**config.mk**
```make
export PLATFORM = asap7
export DESIGN_NAME = quadrature_decoder
export DESIGN_NICKNAME = d
export VERILOG_FILES = /design/src/rtl/quad_pkg.sv /design/src/rtl/quad_pin_filter.sv /design/src/rtl/quadrature_decoder.sv
export SDC_FILE = /design/constraint.sdc
export NUM_CORES = 1
export LEC_CHECK = 0
export ABC_AREA = 1
export BUFFER_PORTS_ARGS = -buffer_cell BUFx3_ASAP7_75t_R
export CAP_MARGIN = 20
export CORE_UTILIZATION = 62
export CORNER = BC
export DETAILED_ROUTE_END_ITERATION = 6
export PLACE_DENSITY = 0.83
export SYNTH_ARGS = -nofsm -noshare
export SYNTH_HDL_FRONTEND = slang
export SYNTH_HIERARCHICAL = 1
export SYNTH_MINIMUM_KEEP_SIZE = 0
export SYNTH_SLANG_ARGS = --single-unit
```
**constraint.sdc**
```tcl
# times in ps, capacitances in fF
create_clock -name csi_MCLK_clk -period 876 [get_ports csi_MCLK_clk]
set_input_delay 175.2 -clock csi_MCLK_clk [delete_from_list [all_inputs] [get_ports csi_MCLK_clk]]
set_output_delay 175.2 -clock csi_MCLK_clk [all_outputs]
set_load 2 [all_outputs]
```
**src/rtl/quad_pkg.sv**
```systemverilog
// -----------------------------------------------------------------------------
// quad_pkg
// Shared definitions for the quadrature decoder slice: Avalon register
// addresses, the ID constant, CTRL/STAT bit positions, the Gray-code state
// encodings of the {A,B} pair, and the transition classifier used by the
// decoder.
// -----------------------------------------------------------------------------
package quad_pkg;

    // Avalon word addresses
    localparam logic [2:0] ADDR_ID     = 3'd0;
    localparam logic [2:0] ADDR_CTRL   = 3'd1;
    localparam logic [2:0] ADDR_POS    = 3'd2;
    localparam logic [2:0] ADDR_IDX    = 3'd3;
    localparam logic [2:0] ADDR_STAT   = 3'd4;
    localparam logic [2:0] ADDR_ERRCNT = 3'd5;

    localparam logic [31:0] QUAD_ID = 32'hEA680004;

    // CTRL bit positions
    localparam int CTRL_EN      = 0;
    localparam int CTRL_CLR     = 1;
    localparam int CTRL_ZCLR_EN = 2;
    localparam int CTRL_FL_LSB  = 8;

    // STAT bit positions
    localparam int STAT_DIR   = 0;
    localparam int STAT_ERR   = 1;
    localparam int STAT_ZSEEN = 2;

    // {A,B} states in forward order: 00 -> 10 -> 11 -> 01 -> 00
    typedef enum logic [1:0] {
        GRAY_S0 = 2'b00,
        GRAY_S1 = 2'b10,
        GRAY_S2 = 2'b11,
        GRAY_S3 = 2'b01
    } gray_state_e;

    typedef enum logic [1:0] {
        MOVE_NONE,
        MOVE_FWD,
        MOVE_REV,
        MOVE_ILLEGAL
    } move_e;

    function automatic gray_state_e gray_next_fwd(input gray_state_e s);
        case (s)
            GRAY_S0: return GRAY_S1;
            GRAY_S1: return GRAY_S2;
            GRAY_S2: return GRAY_S3;
            default: return GRAY_S0;
        endcase
    endfunction

    // Classify one {A,B} transition. Both bits changing cannot be resolved
    // into a direction and is reported as illegal.
    function automatic move_e quad_move(input logic [1:0] prev_ab,
                                        input logic [1:0] cur_ab);
        if (prev_ab == cur_ab)
            return MOVE_NONE;
        else if ((prev_ab ^ cur_ab) == 2'b11)
            return MOVE_ILLEGAL;
        else if (cur_ab == gray_next_fwd(gray_state_e'(prev_ab)))
            return MOVE_FWD;
        else
            return MOVE_REV;
    endfunction

endpackage

```
**src/rtl/quad_pin_filter.sv**
```systemverilog
// -----------------------------------------------------------------------------
// quad_pin_filter
// Two-flop synchroniser followed by a stability filter for one encoder pin.
// The filtered output only follows the synchronised pin once it has differed
// from the current output for filt_len+1 consecutive clocks; filt_len = 0
// passes every change with the bare synchroniser latency.
//
// Ports:
//   csi_MCLK_clk      system clock
//   rsi_MRST_reset_n  asynchronous active-low reset
//   filt_len          stability length (clocks beyond the first)
//   pin               raw asynchronous pin
//   pin_f             filtered, synchronous pin
// -----------------------------------------------------------------------------
module quad_pin_filter #(
    parameter int FILT_W = 8
) (
    input  logic              csi_MCLK_clk,
    input  logic              rsi_MRST_reset_n,
    input  logic [FILT_W-1:0] filt_len,
    input  logic              pin,
    output logic              pin_f
);

    logic              s1;
    logic              s2;
    logic [FILT_W-1:0] fc;

    // NOTE: sequential state uses non-blocking assignments so every flop
    // samples the pre-edge value of its source; blocking here would collapse
    // the two synchroniser stages into one.
    always_ff @(posedge csi_MCLK_clk or negedge rsi_MRST_reset_n) begin
        if (!rsi_MRST_reset_n) begin
            s1    <= 1'b0;
            s2    <= 1'b0;
            fc    <= '0;
            pin_f <= 1'b0;
        end else begin
            s1 <= pin;
            s2 <= s1;
            if (s2 == pin_f) begin
                fc <= '0;
            end else if (fc == filt_len) begin
                pin_f <= s2;
                fc    <= '0;
            end else begin
                fc <= fc + FILT_W'(1);
            end
        end
    end

endmodule

```
**src/rtl/quadrature_decoder.sv**
```systemverilog
// -----------------------------------------------------------------------------
// quadrature_decoder
// Conditions the raw A/B/Z encoder pins (synchronise + glitch filter), decodes
// A/B in 4x mode into a signed position counter, latches the position on the
// index pulse, counts illegal transitions and exposes everything on an
// Avalon-MM slave.
//
// Ports:
//   csi_MCLK_clk, rsi_MRST_reset_n   clock and async active-low reset
//   avs_ctrl_*                       Avalon-MM slave (registered readdata,
//                                    waitrequest tied low)
//   A, B, Z                          raw encoder pins
//   A_f, B_f, Z_f                    filtered pins for the downstream stage
//   step                             one-cycle pulse per counted step
//   dir                              direction of last counted step (1 = fwd)
// -----------------------------------------------------------------------------
module quadrature_decoder
    import quad_pkg::*;
#(
    parameter int FILT_W = 8,
    parameter int CNT_W  = 32,
    parameter int ERR_W  = 16
) (
    input  logic        csi_MCLK_clk,
    input  logic        rsi_MRST_reset_n,
    input  logic [31:0] avs_ctrl_writedata,
    output logic [31:0] avs_ctrl_readdata,
    input  logic [3:0]  avs_ctrl_byteenable,
    input  logic [2:0]  avs_ctrl_address,
    input  logic        avs_ctrl_write,
    input  logic        avs_ctrl_read,
    output logic        avs_ctrl_waitrequest,
    input  logic        A,
    input  logic        B,
    input  logic        Z,
    output logic        A_f,
    output logic        B_f,
    output logic        Z_f,
    output logic        step,
    output logic        dir
);

    // ---------------- control / status state ----------------
    logic              ctrl_en;
    logic              ctrl_zclr_en;
    logic [FILT_W-1:0] filt_len;
    logic [CNT_W-1:0]  pos;
    logic [CNT_W-1:0]  idx;
    logic [ERR_W-1:0]  err_cnt;
    logic              stat_err;
    logic              stat_zseen;
    logic [1:0]        prev_ab;
    logic              z_prev;

    assign avs_ctrl_waitrequest = 1'b0;

    // ---------------- pin conditioning ----------------
    quad_pin_filter #(.FILT_W(FILT_W)) u_filt_a (
        .csi_MCLK_clk     (csi_MCLK_clk),
        .rsi_MRST_reset_n (rsi_MRST_reset_n),
        .filt_len         (filt_len),
        .pin              (A),
        .pin_f            (A_f)
    );

    quad_pin_filter #(.FILT_W(FILT_W)) u_filt_b (
        .csi_MCLK_clk     (csi_MCLK_clk),
        .rsi_MRST_reset_n (rsi_MRST_reset_n),
        .filt_len         (filt_len),
        .pin              (B),
        .pin_f            (B_f)
    );

    quad_pin_filter #(.FILT_W(FILT_W)) u_filt_z (
        .csi_MCLK_clk     (csi_MCLK_clk),
        .rsi_MRST_reset_n (rsi_MRST_reset_n),
        .filt_len         (filt_len),
        .pin              (Z),
        .pin_f            (Z_f)
    );

    // ---------------- bus decode ----------------
    logic wr_ctrl;
    logic wr_stat;
    logic clr_pulse;

    assign wr_ctrl   = avs_ctrl_write && (avs_ctrl_address == ADDR_CTRL);
    assign wr_stat   = avs_ctrl_write && (avs_ctrl_address == ADDR_STAT);
    assign clr_pulse = wr_ctrl && avs_ctrl_byteenable[0] && avs_ctrl_writedata[CTRL_CLR];

    // CTRL write data merged with the current value under the byte enables.
    logic              ctrl_en_nxt;
    logic              ctrl_zclr_en_nxt;
    logic [FILT_W-1:0] filt_len_nxt;

    // NOTE: every variable driven here gets a default before any branch so
    // the block stays purely combinational and no latch is inferred.
    always_comb begin
        ctrl_en_nxt      = ctrl_en;
        ctrl_zclr_en_nxt = ctrl_zclr_en;
        filt_len_nxt     = filt_len;
        if (avs_ctrl_byteenable[0]) begin
            ctrl_en_nxt      = avs_ctrl_writedata[CTRL_EN];
            ctrl_zclr_en_nxt = avs_ctrl_writedata[CTRL_ZCLR_EN];
        end
        for (int i = 0; i < FILT_W; i++) begin
            if (avs_ctrl_byteenable[2'((CTRL_FL_LSB + i) / 8)])
                filt_len_nxt[i] = avs_ctrl_writedata[5'(CTRL_FL_LSB + i)];
        end
    end

    // ---------------- decoder ----------------
    move_e move;
    logic  z_rise;
    logic  legal_step;
    logic  index_clear;
    logic  illegal;

    assign move        = quad_move(prev_ab, {A_f, B_f});
    assign z_rise      = ctrl_en && Z_f && !z_prev;
    assign legal_step  = ctrl_en && ((move == MOVE_FWD) || (move == MOVE_REV));
    assign index_clear = z_rise && ctrl_zclr_en;
    assign illegal     = (move == MOVE_ILLEGAL);

    always_ff @(posedge csi_MCLK_clk or negedge rsi_MRST_reset_n) begin
        if (!rsi_MRST_reset_n) begin
            ctrl_en      <= 1'b0;
            ctrl_zclr_en <= 1'b0;
            filt_len     <= '0;
            pos          <= '0;
            idx          <= '0;
            err_cnt      <= '0;
            stat_err     <= 1'b0;
            stat_zseen   <= 1'b0;
            prev_ab      <= 2'b00;
            z_prev       <= 1'b0;
            step         <= 1'b0;
            dir          <= 1'b0;
        end else begin
            // Edge history runs regardless of EN so enabling never sees a
            // stale transition.
            prev_ab <= {A_f, B_f};
            z_prev  <= Z_f;
            step    <= 1'b0;

            if (wr_ctrl) begin
                ctrl_en      <= ctrl_en_nxt;
                ctrl_zclr_en <= ctrl_zclr_en_nxt;
                filt_len     <= filt_len_nxt;
            end

            // Position / index: CLR beats the index clear, which beats a step.
            if (clr_pulse) begin
                pos <= '0;
                idx <= '0;
            end else begin
                if (z_rise)
                    idx <= pos;
                if (index_clear) begin
                    pos <= '0;
                end else if (legal_step) begin
                    step <= 1'b1;
                    dir  <= (move == MOVE_FWD);
                    pos  <= (move == MOVE_FWD) ? pos + CNT_W'(1) : pos - CNT_W'(1);
                end
            end

            if (clr_pulse)
                err_cnt <= '0;
            else if (illegal && (err_cnt != '1))
                err_cnt <= err_cnt + ERR_W'(1);

            // Sticky bits: a same-cycle set wins over the W1C clear.
            if (illegal)
                stat_err <= 1'b1;
            else if (wr_stat && avs_ctrl_writedata[STAT_ERR])
                stat_err <= 1'b0;

            if (z_rise)
                stat_zseen <= 1'b1;
            else if (wr_stat && avs_ctrl_writedata[STAT_ZSEEN])
                stat_zseen <= 1'b0;
        end
    end

    // ---------------- read path ----------------
    logic [31:0] rd_mux;

    always_comb begin
        rd_mux = '0;
        case (avs_ctrl_address)
            ADDR_ID: rd_mux = QUAD_ID;
            ADDR_CTRL: begin
                rd_mux[CTRL_EN]                    = ctrl_en;
                rd_mux[CTRL_ZCLR_EN]               = ctrl_zclr_en;
                rd_mux[CTRL_FL_LSB +: FILT_W]      = filt_len;
            end
            ADDR_POS:    rd_mux = 32'(signed'(pos));
            ADDR_IDX:    rd_mux = 32'(signed'(idx));
            ADDR_STAT: begin
                rd_mux[STAT_DIR]   = dir;
                rd_mux[STAT_ERR]   = stat_err;
                rd_mux[STAT_ZSEEN] = stat_zseen;
            end
            ADDR_ERRCNT: rd_mux = 32'(err_cnt);
            default:     rd_mux = '0;
        endcase
    end

    always_ff @(posedge csi_MCLK_clk or negedge rsi_MRST_reset_n) begin
        if (!rsi_MRST_reset_n)
            avs_ctrl_readdata <= '0;
        else if (avs_ctrl_read)
            avs_ctrl_readdata <= rd_mux;
    end

    // Write-data bits and byte enables that no register field consumes.
    logic unused_bus_bits;
    assign unused_bus_bits = ^{avs_ctrl_writedata, avs_ctrl_byteenable};

endmodule

```
# Yosys cells after proc, flatten, opt, wreduce, memory -nomap -nowiden
# Index checks and enable logic that the tools add are counted.
# word_totals
in_bits	46
ff_bits	162
wordCells	116
output_inout_bits	38
# classes
n_reduce_logical	26
bitwise	6
addsub	6
eq_ne	20
n_mux	33
# ops
cell	count
2-to-1 mux 32 bit	6
2-to-1 mux 8 bit	6
one-hot mux 16 bit (3 select lines)	1
adder 32 x 1 -> 32 bit (second input constant)	1
2-to-1 mux 16 bit	2
one-hot mux 8 bit (4 select lines)	1
subtractor 32 x 1 -> 32 bit (second input constant)	1
adder 8 x 1 -> 8 bit (second input constant)	3
equality test 8 bit	3
adder 16 x 1 -> 16 bit (second input constant)	1
!= test 16 bit (second input constant)	1
one-hot mux 5 bit (3 select lines)	1
logical AND 1 bit	11
equality test 2 bit (second input constant)	5
2-to-1 mux 2 bit	5
AND reduction 2 bit	5
nonzero test 2 bit	4
2-to-1 mux 1 bit	7
equality test 3 x 2 -> 1 bit (second input constant)	2
equality test 3 bit (second input constant)	2
one-hot mux 1 bit (6 select lines)	1
one-hot mux 2 bit (3 select lines)	1
inverter 1 bit	5
one-hot mux 1 bit (5 select lines)	1
12 further kinds	15

# Depth between registers and ports, before layout
# Gate-level depths: netlist of run 1.
# logic_depth
ltp_word	14
ltp_mapped	14

# Cells and area by module
# Netlist of run 1, hierarchy kept.
# modules_own_cells
module	seq_area_each_um2	n_inst	area_each_um2	cells_each
quadrature_decoder	48.901	1	135.871	1041
quad_pin_filter	4.170	3	11.577	77

# Least setup slack after synthesis of run 1
# No wires, ideal clock.
# synth_timing
kind	in2reg
start	in avs_ctrl_address[2]
end	reg err_cnt[14]
path_stages	9
setup_ps	15.2
path_slack_ps	509.9
t_arrival_ps	351.0
t_required_ps	860.8
path_cell_list	INVx1 AND3x1 AND3x1 AND2x2 BUFx2 INVx1 BUFx2 AO21x1 AOI21x1
# synth_via
elab_chain_len	5
elab_cells_between_ends	6
classes_between	eq/ne (1); mux (1); reduce/logical (4)
# synth_rtl
element	line_no	rtl
start: declaration	quadrature_decoder.sv:29	input logic [2:0] avs_ctrl_address,
equality test 3 x 1 -> 1 bit *	quadrature_decoder.sv:87	assign wr_ctrl = avs_ctrl_write && (avs_ctrl_address == ADDR_CTRL);
logical AND 1 bit *	quadrature_decoder.sv:87	
logical AND 1 bit * (2 in series)	quadrature_decoder.sv:89	assign clr_pulse = wr_ctrl && avs_ctrl_byteenable[0] && avs_ctrl_writedata[CTRL_CLR];
2-to-1 mux 16 bit or nonzero test 2 bit (tied branches)	-	
end signal: assignment	quadrature_decoder.sv:171	err_cnt <= err_cnt + ERR_W'(1);
end: declaration	quadrature_decoder.sv:49	logic [ERR_W-1:0] err_cnt;
# Every way passes the cells marked *; elsewhere a longest branch is shown, timed or not.
# A chain may end at the register's enable or synchronous reset.

# Final worst setup path of run 1
# layout_timing
start	in avs_ctrl_address[2]
end	reg pos[27]
# layout_via
elab_chain_len	5
elab_cells_between_ends	6
classes_between	eq/ne (1); mux (1); reduce/logical (4)
# layout_rtl
element	line_no	rtl
equality test 3 x 1 -> 1 bit *	quadrature_decoder.sv:87	
logical AND 1 bit *	quadrature_decoder.sv:87	
logical AND 1 bit * (2 in series)	quadrature_decoder.sv:89	
nonzero test 3 bit (no line) or 2-to-1 mux 32 bit (tied branches)	-	
end signal: assignment	quadrature_decoder.sv:164	pos <= (move == MOVE_FWD) ? pos + CNT_W'(1) : pos - CNT_W'(1);
end: declaration	quadrature_decoder.sv:47	logic [CNT_W-1:0] pos;
# Marked as above.

==> results of run 1 <==
==> metrics by stage <==
step | cell area [sq um] | setup WS (ps) | hold WS [ps]
after floorplan | 178 | 510 | 30.8
after CTS | 190 | 455 | 31.3
after detailed placement | 183 | 394 | 31.2
after global placement | 182 | 354 | 31.0
after global routing | 190 | 441 | 31.8
final | 190 | 444 | 31.1
==> cell type report <==
| type | count | area [sq um] | area share |
|---|---|---|---|
| multi-input cells | 857 | 95.8 | 0.504 |
| flip-flops and latches | 162 | 61.4 | 0.323 |
| inverters | 202 | 8.94 | 0.0470 |
| tie cells | 163 | 7.13 | 0.0375 |
| repair buffers | 63 | 5.89 | 0.0310 |
| clock inverters | 15 | 3.89 | 0.0205 |
| well taps | 122 | 3.56 | 0.0187 |
| clock buffers | 17 | 3.37 | 0.0177 |
==> cell usage in the layout, fill, tap and decap left out, types with 6 or more instances in the layout <==
cell type and count:
XNOR2x1 7, OAI21x1 81, OA22x2 11, AND2x2 22
NOR2x1 139, OAI22x1 9, NOR2x2 15, NOR3x1 11
AND3x1 48, AO32x1 6, AOI21x1 48, NAND2x1 111
NAND3x1 11, AO21x1 122, AO221x1 11, INVx1 198
OA21x2 26, BUFx10 16, DFFASRHQNx1 162, XNOR2x2 20
NAND2x2 23, AO22x1 30, TIEHIx1 162, BUFx3 60
XOR2x2 89
==> kinds of logic after synthesis <==
logic type      after synthesis  synth area share
compound gates              348             0.224
xor+xnor                    118             0.112
fa+ha+maj                     1           0.00120
buf+inv                     248            0.0772
flops                       162             0.360
other cells                   5           0.00128
simple gates                390             0.225
==> worst max path at each step <==
stage                     slack (ps)           startpoint                      end  cells past startpoint
final                            444  avs_ctrl_address[2]      pos[27]$_DFFE_PN0P_                     10
after detailed placement         394  avs_ctrl_address[2]      pos[12]$_DFFE_PN0P_                     10
after CTS                        455  avs_ctrl_address[2]      pos[12]$_DFFE_PN0P_                     10
after global placement           354  avs_ctrl_address[2]      pos[11]$_DFFE_PN0P_                     10
after global routing             441  avs_ctrl_address[2]      pos[27]$_DFFE_PN0P_                     10
after floorplan                  510  avs_ctrl_address[2]  err_cnt[14]$_DFFE_PN0P_                      9
==> flip-flops by register name, summed over array words and instances (netlist names), 2 cells and up <==
name,count
avs_ctrl_readdata,32
err_cnt,16
filt_len,8
idx,32
pos,32
prev_ab,2
u_filt_a/fc,8
u_filt_b/fc,8
u_filt_z/fc,8
==> layer usage <==
layer / share of wire / vias to the layer above
M7: 0 / -
M6: 0 / 0
M5: 0.019 / 0
M4: 0.11 / 58
M3: 0.54 / 753
M2: 0.33 / 6381
M1: - / 4299
==> impl_results.md, run 1 <==
* Status: complete, no violations
* DRT antenna net count at 0
* Reg-to-reg setup timing slack at 447 ps
* Clk_skew at 5.39 ps
* Reg2Reg Depth at 12
* Fin util at 0.698
* CTS Hold Bufs at 0
* Nets at 1,513
* Fin Setup TNS at 0 ps
* Relative slew slack at 0.235
* Ports at 84
* Grt ovf at 0
* Layout Cells excl Fill at 1,601
* CTS max path bufs at 2
* Syn. warnings at 35
* Global Route M4 Usage at 0.0244
* M3 wire len at 1.82 mm
* Setup CP Type: in2reg
* DR WL M4 at 365 um
* Resize count post-CTS at 0
* GRT Util Overall at 0.120
* Top Usage Layer GRT: M3
* Hold Path Sink: u_filt_b/s2$_DFF_PN0_
* Synth area leader: DFFASRHQNx1
* Area of the core at 272 sq um
* Worst-margin pin slew at 245 ps
* Clk root buf: BUFx4
* Fin. Hold Viols at 0
* Max Cap Violations at 0
* Hold Crit Class: reg2reg
* Critical Path RT at 930 ps
* Vias in the first global route at 10,600
* Mean Syn Cell Area at 0.134 sq um
* Vias post-DR at 11,500
* Antenna cells at 0
* H-tree depth at 4
* Die height at 18.6 um
* Die area at 346 sq um
* Initial DRT Pass Iterations at 4
* Worst skew pair latency at 64 ps
* WL/cell at 2.09 um
* Routability congestion estimate at 0.582
* Hold path cells at 1
* IO buf count at 59
* GR Util M3 at 0.270
* DRC Markers at 0
* Worst Hold Launch: u_filt_b/s1$_DFF_PN0_
* WL final at 3.35 mm
* Dpl hpwl at 2.44 mm
* Top cells by count, synth: INVx1 (198), DFFASRHQNx1 (162), NOR2x1 (139), AO21x1 (122), NAND2x1 (111)
* Clock sink count at 162
* Sequential-to-total area share from yosys stat at 0.360
* Library cells used by synthesis at 40
* Max Clk Rate at 2320 MHz
* Crit path launch type: primary input
* Most common cell in the netlist: INVx1
* Ordered cell list for the critical path: BUFx3 > INVx1 > AND3x1 > AND3x1 > AND2x2 > AO21x1 > NOR2x1 > BUFx12 > NAND2x1 > OAI21x1
* Reg2reg end: pos[28]$_DFFE_PN0P_
* Ys flop type: DFFASRHQNx1
* M2 Use GR at 0.267
* DR vias/cell at 7.18
* Routed length on M2 at 1.10 mm
* Initial Util at 0.627
* Max-slew violations at 0
* Count of mapped cells out of synthesis at 1,272
* WP buf/inv at 3
* Top-area cell type share of the netlist area at 0.360
* P&R area growth vs syn at 11.4%
* TritonCTS clock tree: built
* CTS buffer count at 17
* Fillers at 1,397
* Total setup buffers inserted after CTS at 0
* RR Startpoint: u_filt_a/pin_f$_DFFE_PN0P_
* Share of flip-flops with an asynchronous set or reset at 1.00
* Critical path's top delay family: simple AND/OR/NAND/NOR gates
* Min cycle time layout at 432 ps
* Syn Std Cell Area at 171 sq um
* Share of layout cells above drive strength 1 at 0.210
* Critical-path top delay cell: NOR2x1
* Synthesis-stage register bit count at 162
* Final setup fails at 0
* RSZ-0062 raised after global routing: false
* Ranking of synthesized cells by area: DFFASRHQNx1 (36%), XOR2x2 (8.4%), NOR2x1 (7.1%)
* DRC marker count from the first detailed-route iteration at 368
* Worst path max stage delay at 58 ps
* Die W at 18.6 um
* Crit path top cell by count: AND3x1
* First-pass GRT wire length at 5.34 mm
* Worst setup EP type: flip-flop
* Placed insts at 1,569
* Crit path DAT at 486 ps
* Row cnt at 61
* CTS clock-pin slew for the worst setup and hold paths at 14 ps
* CP max FO at 20
* Largest net degree at the start of global routing at 104
* Period utilization at 0.493
Power of run 1 is not shown: default switching activity piles up to over one toggle a cycle in this logic, so the estimate is an artifact.
==> run 2, diff against run 1 <==
--- a/config.mk
+++ b/config.mk
@@ -5,13 +5,13 @@
 export SDC_FILE = /design/constraint.sdc
 export NUM_CORES = 1
 export LEC_CHECK = 0
-export ABC_AREA = 1
+export ABC_AREA = 0
 export BUFFER_PORTS_ARGS = -buffer_cell BUFx3_ASAP7_75t_R
 export CAP_MARGIN = 20
-export CORE_UTILIZATION = 62
+export CORE_UTILIZATION = 55
 export CORNER = BC
 export DETAILED_ROUTE_END_ITERATION = 6
-export PLACE_DENSITY = 0.83
+export PLACE_DENSITY = 0.79
 export SYNTH_ARGS = -nofsm -noshare
 export SYNTH_HDL_FRONTEND = slang
 export SYNTH_HIERARCHICAL = 1
==> constraint.sdc (replaced) <==
# times in ps, capacitances in fF
create_clock -name csi_MCLK_clk -period 347 [get_ports csi_MCLK_clk]
set_input_delay 69.4 -clock csi_MCLK_clk [delete_from_list [all_inputs] [get_ports csi_MCLK_clk]]
set_output_delay 69.4 -clock csi_MCLK_clk [all_outputs]
set_load 2 [all_outputs]
==> impl_results.md, run 2 <==
* Status: complete, no violations (unchanged)
* DRC Markers at 0 (unchanged)
* Worst setup EP type: flip-flop (unchanged)
* Setup CP Type: reg2reg (was in2reg)
* Final setup fails at 0 (unchanged)
* CP max FO at 8 (was 20)
* Critical Path RT at 396 ps (was 930 ps)
* Clock sink count at 162 (unchanged)
* Final instance area at 168 sq um (was 190 sq um)
* GRT Util Overall at 0.105 (was 0.120)
* Library cells used by synthesis at 46 (was 40)
* Worst-margin pin slew at 207 ps (was 245 ps)
* Crit path DAT at 386 ps (was 486 ps)
* Clk root buf: BUFx4 (unchanged)
* Synth area leader: DFFASRHQNx1 (unchanged)
* Design Power at 4.32 mW
* Hold Crit Class: in2async (was reg2reg)
* Biggest regs: avs_ctrl_readdata: 32 flops, idx: 32 flops, pos: 32 flops (unchanged)
* Share of layout cells above drive strength 1 at 0.329 (was 0.210)
* Share of flip-flops with an asynchronous set or reset at 1.00 (unchanged)
* Dpl hpwl at 2.11 mm (was 2.44 mm)
* Routability congestion estimate at 0.578 (was 0.582)
* Die area at 339 sq um (was 346 sq um)
* DRT antenna net count at 0 (unchanged)
* Count of mapped cells out of synthesis at 1,050 (was 1,272)
* Critical-path top delay cell: DFFASRHQNx1 (was NOR2x1)
* RSZ-0062 raised after global routing: false (unchanged)
* Placed Area at 160 sq um (was 183 sq um)
* Max Cap Violations at 0 (unchanged)
* WL/cell at 2.15 um (was 2.09 um)
* CTS clock-pin slew for the worst setup and hold paths at 18 ps (was 14 ps)
* Sequential-to-total area share from yosys stat at 0.414 (was 0.360)
* Area of the core at 265 sq um (was 272 sq um)
* Clk_skew at 6.63 ps (was 5.39 ps)
* CTS buffer count at 17 (unchanged)
* Dpl ws at 10.2 ps (was 394 ps)
* Ranking of synthesized cells by area: DFFASRHQNx1 (41%), XNOR2x2 (5.4%), NAND2x1 (5.2%) (was DFFASRHQNx1 (36%), XOR2x2 (8.4%), NOR2x1 (7.1%))
* Fin. Hold Viols at 0 (unchanged)
* Routed length on M2 at 1.06 mm (was 1.10 mm)
* Row cnt at 60 (was 61)
* Nets at 1,283 (was 1,513)
* H-tree depth at 4 (unchanged)
* First-pass GRT wire length at 4.73 mm (was 5.34 mm)
* Mean Syn Cell Area at 0.141 sq um (was 0.134 sq um)
* Largest net degree at the start of global routing at 66 (was 104)
* Most frequent cells in the layout: DFFASRHQNx1 (162), TIEHIx1 (162), INVx1 (92), NAND2x1 (89), BUFx3 (83) (was INVx1 (198), DFFASRHQNx1 (162), TIEHIx1 (162), NOR2x1 (139), AO21x1 (122))
* M3 wire len at 1.47 mm (was 1.82 mm)
* Top cells by count, synth: DFFASRHQNx1 (162), INVx1 (94), NAND2x1 (89), BUFx2 (71), OA211x2 (66) (was INVx1 (198), DFFASRHQNx1 (162), NOR2x1 (139), AO21x1 (122), NAND2x1 (111))
* WP buf/inv at 3 (unchanged)
* Vias post-DR at 10,700 (was 11,500)
* Vias in the first global route at 9,246 (was 10,600)
* VDD IR-drop max at 12.3 mV
* Die height at 18.4 um (was 18.6 um)
* Critical path's top delay family: simple AND/OR/NAND/NOR gates (unchanged)
* Min cycle time layout at 337 ps
* Most common cell in the netlist: DFFASRHQNx1 (was INVx1)
* Ports at 84 (unchanged)
* IO buf count at 59 (unchanged)
* Worst skew pair latency at 66 ps (was 64 ps)
* Crit path launch type: flip-flop (was primary input)
* Syn Std Cell Area at 148 sq um (was 171 sq um)
* Setup ws final at 9.54 ps (was 444 ps)
* DR WL M4 at 362 um (was 365 um)
* Period utilization at 0.973
* Worst-case hold slack at 5.68 ps (was 31.1 ps)
* Die W at 18.4 um (was 18.6 um)
* Ys flop type: DFFASRHQNx1 (unchanged)
* Worst path max stage delay at 49 ps (was 58 ps)
* CTS max path bufs at 2 (unchanged)
* P&R area growth vs syn at 13.3% (was 11.4%)
* Placed insts at 1,333 (was 1,569)
* Syn. warnings at 35 (unchanged)
* TritonCTS clock tree: built (unchanged)
* Leakage at 85.9 nW
* Grt ovf at 0 (unchanged)
* Relative slew slack at 0.353 (was 0.235)
* Ordered cell list for the critical path: INVx2 > XNOR2x1 > NAND2x2 > INVx2 > FAx1 > INVx1 > AND4x1 > OA211x2 > OR3x2 > OA21x2 > XNOR2x2 > AND3x1 > OA21x2 (was BUFx3 > INVx1 > AND3x1 > AND3x1 > AND2x2 > AO21x1 > NOR2x1 > BUFx12 > NAND2x1 > OAI21x1)
* Top-area cell type share of the netlist area at 0.414 (was 0.360)
* Initial DRT Pass Iterations at 7 (was 4)
* Antenna cells at 0 (unchanged)
* DRC marker count from the first detailed-route iteration at 336 (was 368)
* WL final at 2.95 mm (was 3.35 mm)
* Synthesis-stage register bit count at 162 (unchanged)
* Cell Pwr Density at 25,700 nW/um^2
* Max Clk Rate at 2960 MHz
* Initial Util at 0.560 (was 0.627)
* DR vias/cell at 7.81 (was 7.18)
* Max-slew violations at 0 (unchanged)
* Layout Cells excl Fill at 1,369 (was 1,601)
-- run 2: changes by cell type after synthesis, sizes merged, moves of 30 or more --
cell / previous run / this run
BUF: 46 / 80
OR3: 1 / 46
OA211: 0 / 66
XNOR2: 27 / 57
NAND2: 134 / 90
NOR2: 154 / 17
INV: 202 / 96
XOR2: 91 / 13
AO21: 122 / 54
OAI21: 81 / 34
-- run 2: worst paths after layout --
kind                                            start                               end  slack (ps)  cells past startpoint
min reg2reg                     u_filt_z/s1$_DFF_PN0_             u_filt_z/s2$_DFF_PN0_          31                      1
min                                  rsi_MRST_reset_n          u_filt_z/fc[1]$_DFF_PN0_           6                      1
min in group csi_MCLK_clk                           Z             u_filt_z/s1$_DFF_PN0_          12                      2
max reg2reg                u_filt_a/pin_f$_DFFE_PN0P_               pos[26]$_DFFE_PN0P_          10                     13
max in group asynchronous            rsi_MRST_reset_n  avs_ctrl_readdata[0]$_DFFE_PN0P_         236                      2
max                        u_filt_a/pin_f$_DFFE_PN0P_               pos[26]$_DFFE_PN0P_          10                     13
-- run 2: what timing repair did --
item	CTS	global route
setup buffers	0	1
setup endpoints to repair	0	5
resized for setup	0	1
endpoints found under the hold margin	1	2
hold buffers	1	2
-- run 2: through the flow --
step / util / setup TNS, ps
finish: 0.634 / 0
global route: 0.634 / 0
CTS: 0.633 / 0
detailed placement: 0.605 / 0
global placement: 0.605 / 0
floorplan: - / -420
-- run 2: logic make-up after synthesis --
kind of cell    after synthesis  synth area share
simple gates                376             0.238
compound gates              260             0.199
buf+inv                     176            0.0697
flops                       162             0.414
xor+xnor                     70            0.0763
other cells                   5           0.00147
fa+ha+maj                     1           0.00138
-- run 2: power by group --
| group | internal (mW) | switching, mW | total (mW) |
|---|---|---|---|
| Clock | 0.320 | 0.351 | 0.671 |
| Sequential | 0.878 | 0.281 | 1.16 |
| Combinational | 1.29 | 1.21 | 2.49 |
-- run 2: cell type report --
cell class	count	area [sq um]
Clock buffer	17	3.37
Clock inverter	15	3.92
Fill cell	1360	97.0
Inverter	96	4.26
Multi-Input combinational cell	707	76.6
Sequential cell	162	61.4
Tap cell	120	3.50
Tie cell	163	7.13
Timing Repair Buffer	89	7.92
-- run 2: routing by layer --
| metal | global-route usage | part of all wire | vias up |
|---|---|---|---|
| M1 | - | - | 3850 |
| M2 | 0.266 | 0.36 | 5946 |
| M4 | 0.0200 | 0.12 | 58 |
| M7 | 0 | 0 | - |
| M5 | 0.0201 | 0.019 | 0 |
| M6 | 0 | 0 | 0 |
| M3 | 0.211 | 0.50 | 843 |
Power figures use the tool's default switching activity.
==> run 3, diff against run 2 <==
--- a/config.mk
+++ b/config.mk
@@ -11,9 +11,8 @@
 export CORE_UTILIZATION = 55
 export CORNER = BC
 export DETAILED_ROUTE_END_ITERATION = 6
-export PLACE_DENSITY = 0.79
+export PLACE_DENSITY = 0.78
+export SETUP_SLACK_MARGIN = 10.0
 export SYNTH_ARGS = -nofsm -noshare
 export SYNTH_HDL_FRONTEND = slang
-export SYNTH_HIERARCHICAL = 1
-export SYNTH_MINIMUM_KEEP_SIZE = 0
 export SYNTH_SLANG_ARGS = --single-unit
==> impl_results.md, run 3 <==
* Die height at 18.6 um (was 18.4 um)
* Resize count post-CTS at 0 (unchanged)
* Top-area cell type share of the netlist area at 0.405 (was 0.414)
* Sequential-to-total area share from yosys stat at 0.405 (was 0.414)
* Antenna cells at 0 (unchanged)
* Routed length on M2 at 1.10 mm (was 1.06 mm)
* Critical Path RT at 395 ps (was 396 ps)
* Routability congestion estimate at 0.590 (was 0.578)
* Status: complete, no violations (unchanged)
* Placed Area at 164 sq um (was 160 sq um)
* Design Power at 1.96 mW (was 4.32 mW)
* Pint at 1.27 mW (was 2.49 mW)
* Initial DRT Pass Iterations at 4 (was 7)
* Placed insts at 1,374 (was 1,333)
* Largest net degree at the start of global routing at 66 (unchanged)
* RSZ-0062 raised after global routing: false (unchanged)
* Area of the core at 273 sq um (was 265 sq um)
* DRC Markers at 0 (unchanged)
* Initial Util at 0.556 (was 0.560)
* Count of mapped cells out of synthesis at 1,085 (was 1,050)
* CTS buffer count at 17 (unchanged)
* DR WL M4 at 373 um (was 362 um)
* Share of layout cells above drive strength 1 at 0.310 (was 0.329)
* M3 wire len at 1.54 mm (was 1.47 mm)
* Switching share of power at 0.352 (was 0.425)
* Worst-case hold slack at 13.9 ps (was 5.68 ps)
* Worst Hold Launch: A
* Cell Pwr Density at 11,500 nW/um^2 (was 25,700 nW/um^2)
* Top sig layer: M6 (was M5)
* Hold Path Sink: u_filt_a.s1$_DFF_PN0_
* Final instance area at 170 sq um (was 168 sq um)
* Clk network pwr share at 0.348 (was 0.155)
* Reg2Reg Depth at 12 (was 13)
* DR vias/cell at 7.73 (was 7.81)
* Clk root buf: BUFx4 (unchanged)
* Seq pwr share at 0.369 (was 0.268)
* Library cells used by synthesis at 40 (was 46)
* Die area at 346 sq um (was 339 sq um)
* Vias in the first global route at 9,671 (was 9,246)
* Fillers at 1,381 (was 1,360)
* Top cells by count, synth: DFFASRHQNx1 (162), INVx1 (110), NAND2x1 (90), BUFx2 (84), OA211x2 (67) (was DFFASRHQNx1 (162), INVx1 (94), NAND2x1 (89), BUFx2 (71), OA211x2 (66))
* Period utilization at 0.942 (was 0.973)
* Crit path DAT at 375 ps (was 386 ps)
* Clock sink count at 162 (unchanged)
* Syn. warnings at 1 (was 35)
* Nets at 1,323 (was 1,283)
* GRT Util Overall at 0.109 (was 0.105)
* DRC marker count from the first detailed-route iteration at 329 (was 336)
* Worst skew pair latency at 66 ps (about the same)
* CP max FO at 9 (was 8)
* VDD IR-drop max at 7.89 mV (was 12.3 mV)
* Relative slew slack at 0.491 (was 0.353)
* Hold path cells at 2
* Final setup fails at 0 (unchanged)
* WL final at 3.08 mm (was 2.95 mm)
* Clk_skew at 5.73 ps (was 6.63 ps)
* Max Cap Violations at 0 (unchanged)
* Fin. Hold Viols at 0 (unchanged)
* Ports at 84 (unchanged)
* Hold Crit Class: in2reg (was in2async)
* Leakage at 91.2 nW (was 85.9 nW)
* Reg-to-reg setup timing slack at 20 ps (was 10 ps)
* Mean Syn Cell Area at 0.140 sq um (was 0.141 sq um)
* Min cycle time layout at 327 ps (was 337 ps)
* P&R area growth vs syn at 12.1% (was 13.3%)
* Share of flip-flops with an asynchronous set or reset at 1.00 (unchanged)
* Setup CP Type: reg2reg (unchanged)
* DRT antenna net count at 0 (unchanged)
* Biggest regs: avs_ctrl_readdata: 32 flops, idx: 32 flops, pos: 32 flops (unchanged)
* Worst-margin pin slew at 163 ps (was 207 ps)
* Die W at 18.6 um (was 18.4 um)
* Most common cell in the netlist: DFFASRHQNx1 (unchanged)
* Most frequent cells in the layout: DFFASRHQNx1 (162), TIEHIx1 (162), INVx1 (109), BUFx3 (94), NAND2x1 (90) (was DFFASRHQNx1 (162), TIEHIx1 (162), INVx1 (92), NAND2x1 (89), BUFx3 (83))
* Grt ovf at 0 (unchanged)
* Syn Std Cell Area at 152 sq um (was 148 sq um)
* Ys flop type: DFFASRHQNx1 (unchanged)
* Synthesis-stage register bit count at 162 (unchanged)
* Ranking of synthesized cells by area: DFFASRHQNx1 (40%), XNOR2x2 (5.4%), NAND2x1 (5.2%) (was DFFASRHQNx1 (41%), XNOR2x2 (5.4%), NAND2x1 (5.2%))
* TritonCTS clock tree: built (unchanged)
* IO buf count at 59 (unchanged)
* Crit path launch type: flip-flop (unchanged)
* WL/cell at 2.18 um (was 2.15 um)
* Combinational share of power at 0.284 (was 0.577)
* Max Clk Rate at 3060 MHz (was 2960 MHz)
* Layout Cells excl Fill at 1,411 (was 1,369)
* Switch Pwr at 691 uW (was 1.84 mW)
* RR Startpoint: prev_ab[1]$_DFF_PN0_ (was u_filt_a/pin_f$_DFFE_PN0P_)
* H-tree depth at 4 (unchanged)
* Dpl hpwl at 2.22 mm (was 2.11 mm)
* Worst setup EP type: flip-flop (unchanged)
* Synth area leader: DFFASRHQNx1 (unchanged)
* Vias post-DR at 10,900 (was 10,700)
* First-pass GRT wire length at 4.90 mm (was 4.73 mm)
* CTS clock-pin slew for the worst setup and hold paths at 14 ps (was 18 ps)
* Row cnt at 61 (was 60)
* Max-slew violations at 0 (unchanged)
* Reg2reg end: pos[16]$_DFFE_PN0P_ (was pos[26]$_DFFE_PN0P_)
* CTS max path bufs at 2 (unchanged)
-- run 3: changes by cell type after synthesis, moves of 9 or more --
| cell | previous run | this run |
|---|---|---|
| NOR2x1 | 17 | 41 |
| AND2x2 | 43 | 33 |
| AND3x2 | 15 | 0 |
| AND4x1 | 26 | 37 |
| XOR2x2 | 13 | 26 |
| BUFx2 | 71 | 84 |
| INVx1 | 94 | 110 |
| AND2x4 | 9 | 0 |
-- run 3: worst max path at each step --
stage / startpoint / to / slack (ps) / cells past startpoint
final: prev_ab[1]$_DFF_PN0_ / pos[16]$_DFFE_PN0P_ / 20 / 12
after detailed placement: prev_ab[1]$_DFF_PN0_ / pos[28]$_DFFE_PN0P_ / 23 / 12
after global routing: prev_ab[0]$_DFF_PN0_ / pos[16]$_DFFE_PN0P_ / 12 / 12
after floorplan: u_filt_b.pin_f$_DFFE_PN0P_ / pos[16]$_DFFE_PN0P_ / -27 / 15
after global placement: prev_ab[1]$_DFF_PN0_ / pos[16]$_DFFE_PN0P_ / 24 / 12
after CTS: prev_ab[1]$_DFF_PN0_ / pos[16]$_DFFE_PN0P_ / 18 / 12
-- run 3: timing repair --
item | CTS | global route
setup buffers | 0 | 2
hold endpoints to repair | 3 | 0
hold buffers | 3 | 0
setup endpoints to repair | 0 | 2
-- run 3: logic make-up (layout without fill, tap and decap cells) --
family | after synthesis | in the layout | share of synthesized area
other cells | 2 | 163 | 0.000577
simple gates | 379 | 379 | 0.232
buf+inv | 200 | 243 | 0.0771
fa+ha+maj | 1 | 1 | 0.00135
xor+xnor | 77 | 77 | 0.0814
compound gates | 264 | 264 | 0.202
flops | 162 | 162 | 0.405
-- run 3: area by class of cell --
type                       count  area [sq um]  area share
clock buffer                  24          4.78      0.0281
sequential                   162          61.4       0.361
clock inverter                 8         0.729     0.00429
tap                          122          3.56      0.0209
inverter                     110          4.83      0.0284
tie                          163          7.13      0.0419
multi-input combinational    721          78.6       0.462
timing repair buffer         101          9.03      0.0531
-- run 3: per-stage QoR --
step                      utilization  TNS, ps  setup WS, ps
after floorplan                     -     -109         -26.7
after CTS                       0.622        0          17.9
after global placement          0.601        0          24.3
after global routing            0.623        0          12.4
after detailed placement        0.601        0          22.7
final                           0.623        0          20.1
-- run 3: power by group through the flow --
| stage | Combinational [mW] | Sequential [mW] | Clock (mW) |
|---|---|---|---|
| after detailed placement | 0.552 | 0.732 | 0 |
| after global routing | 0.580 | 0.728 | 0.710 |
| final | 0.557 | 0.723 | 0.682 |
| after CTS | 0.554 | 0.721 | 0.688 |
| after global placement | 0.547 | 0.730 | 0 |
| after floorplan | 0.545 | 0.648 | 0 |
-- run 3: routing by layer --
layer	GRT usage	vias up
M6	0	0
M5	0.0247	3
M7	0	-
M4	0.0251	67
M2	0.269	6037
M3	0.219	843
M1	-	3964
-- run 3: critical path, stage by stage, from the launching register on --
cell         delay [ps]
DFFASRHQNx1          48
XNOR2x2              38
NAND2x1              19
INVx2                10
FAx1                 20
INVx1                16
OR5x1                39
OA21x2               23
OA22x2               18
OA21x2               23
XNOR2x2              24
AND3x1               17
OR2x2                14
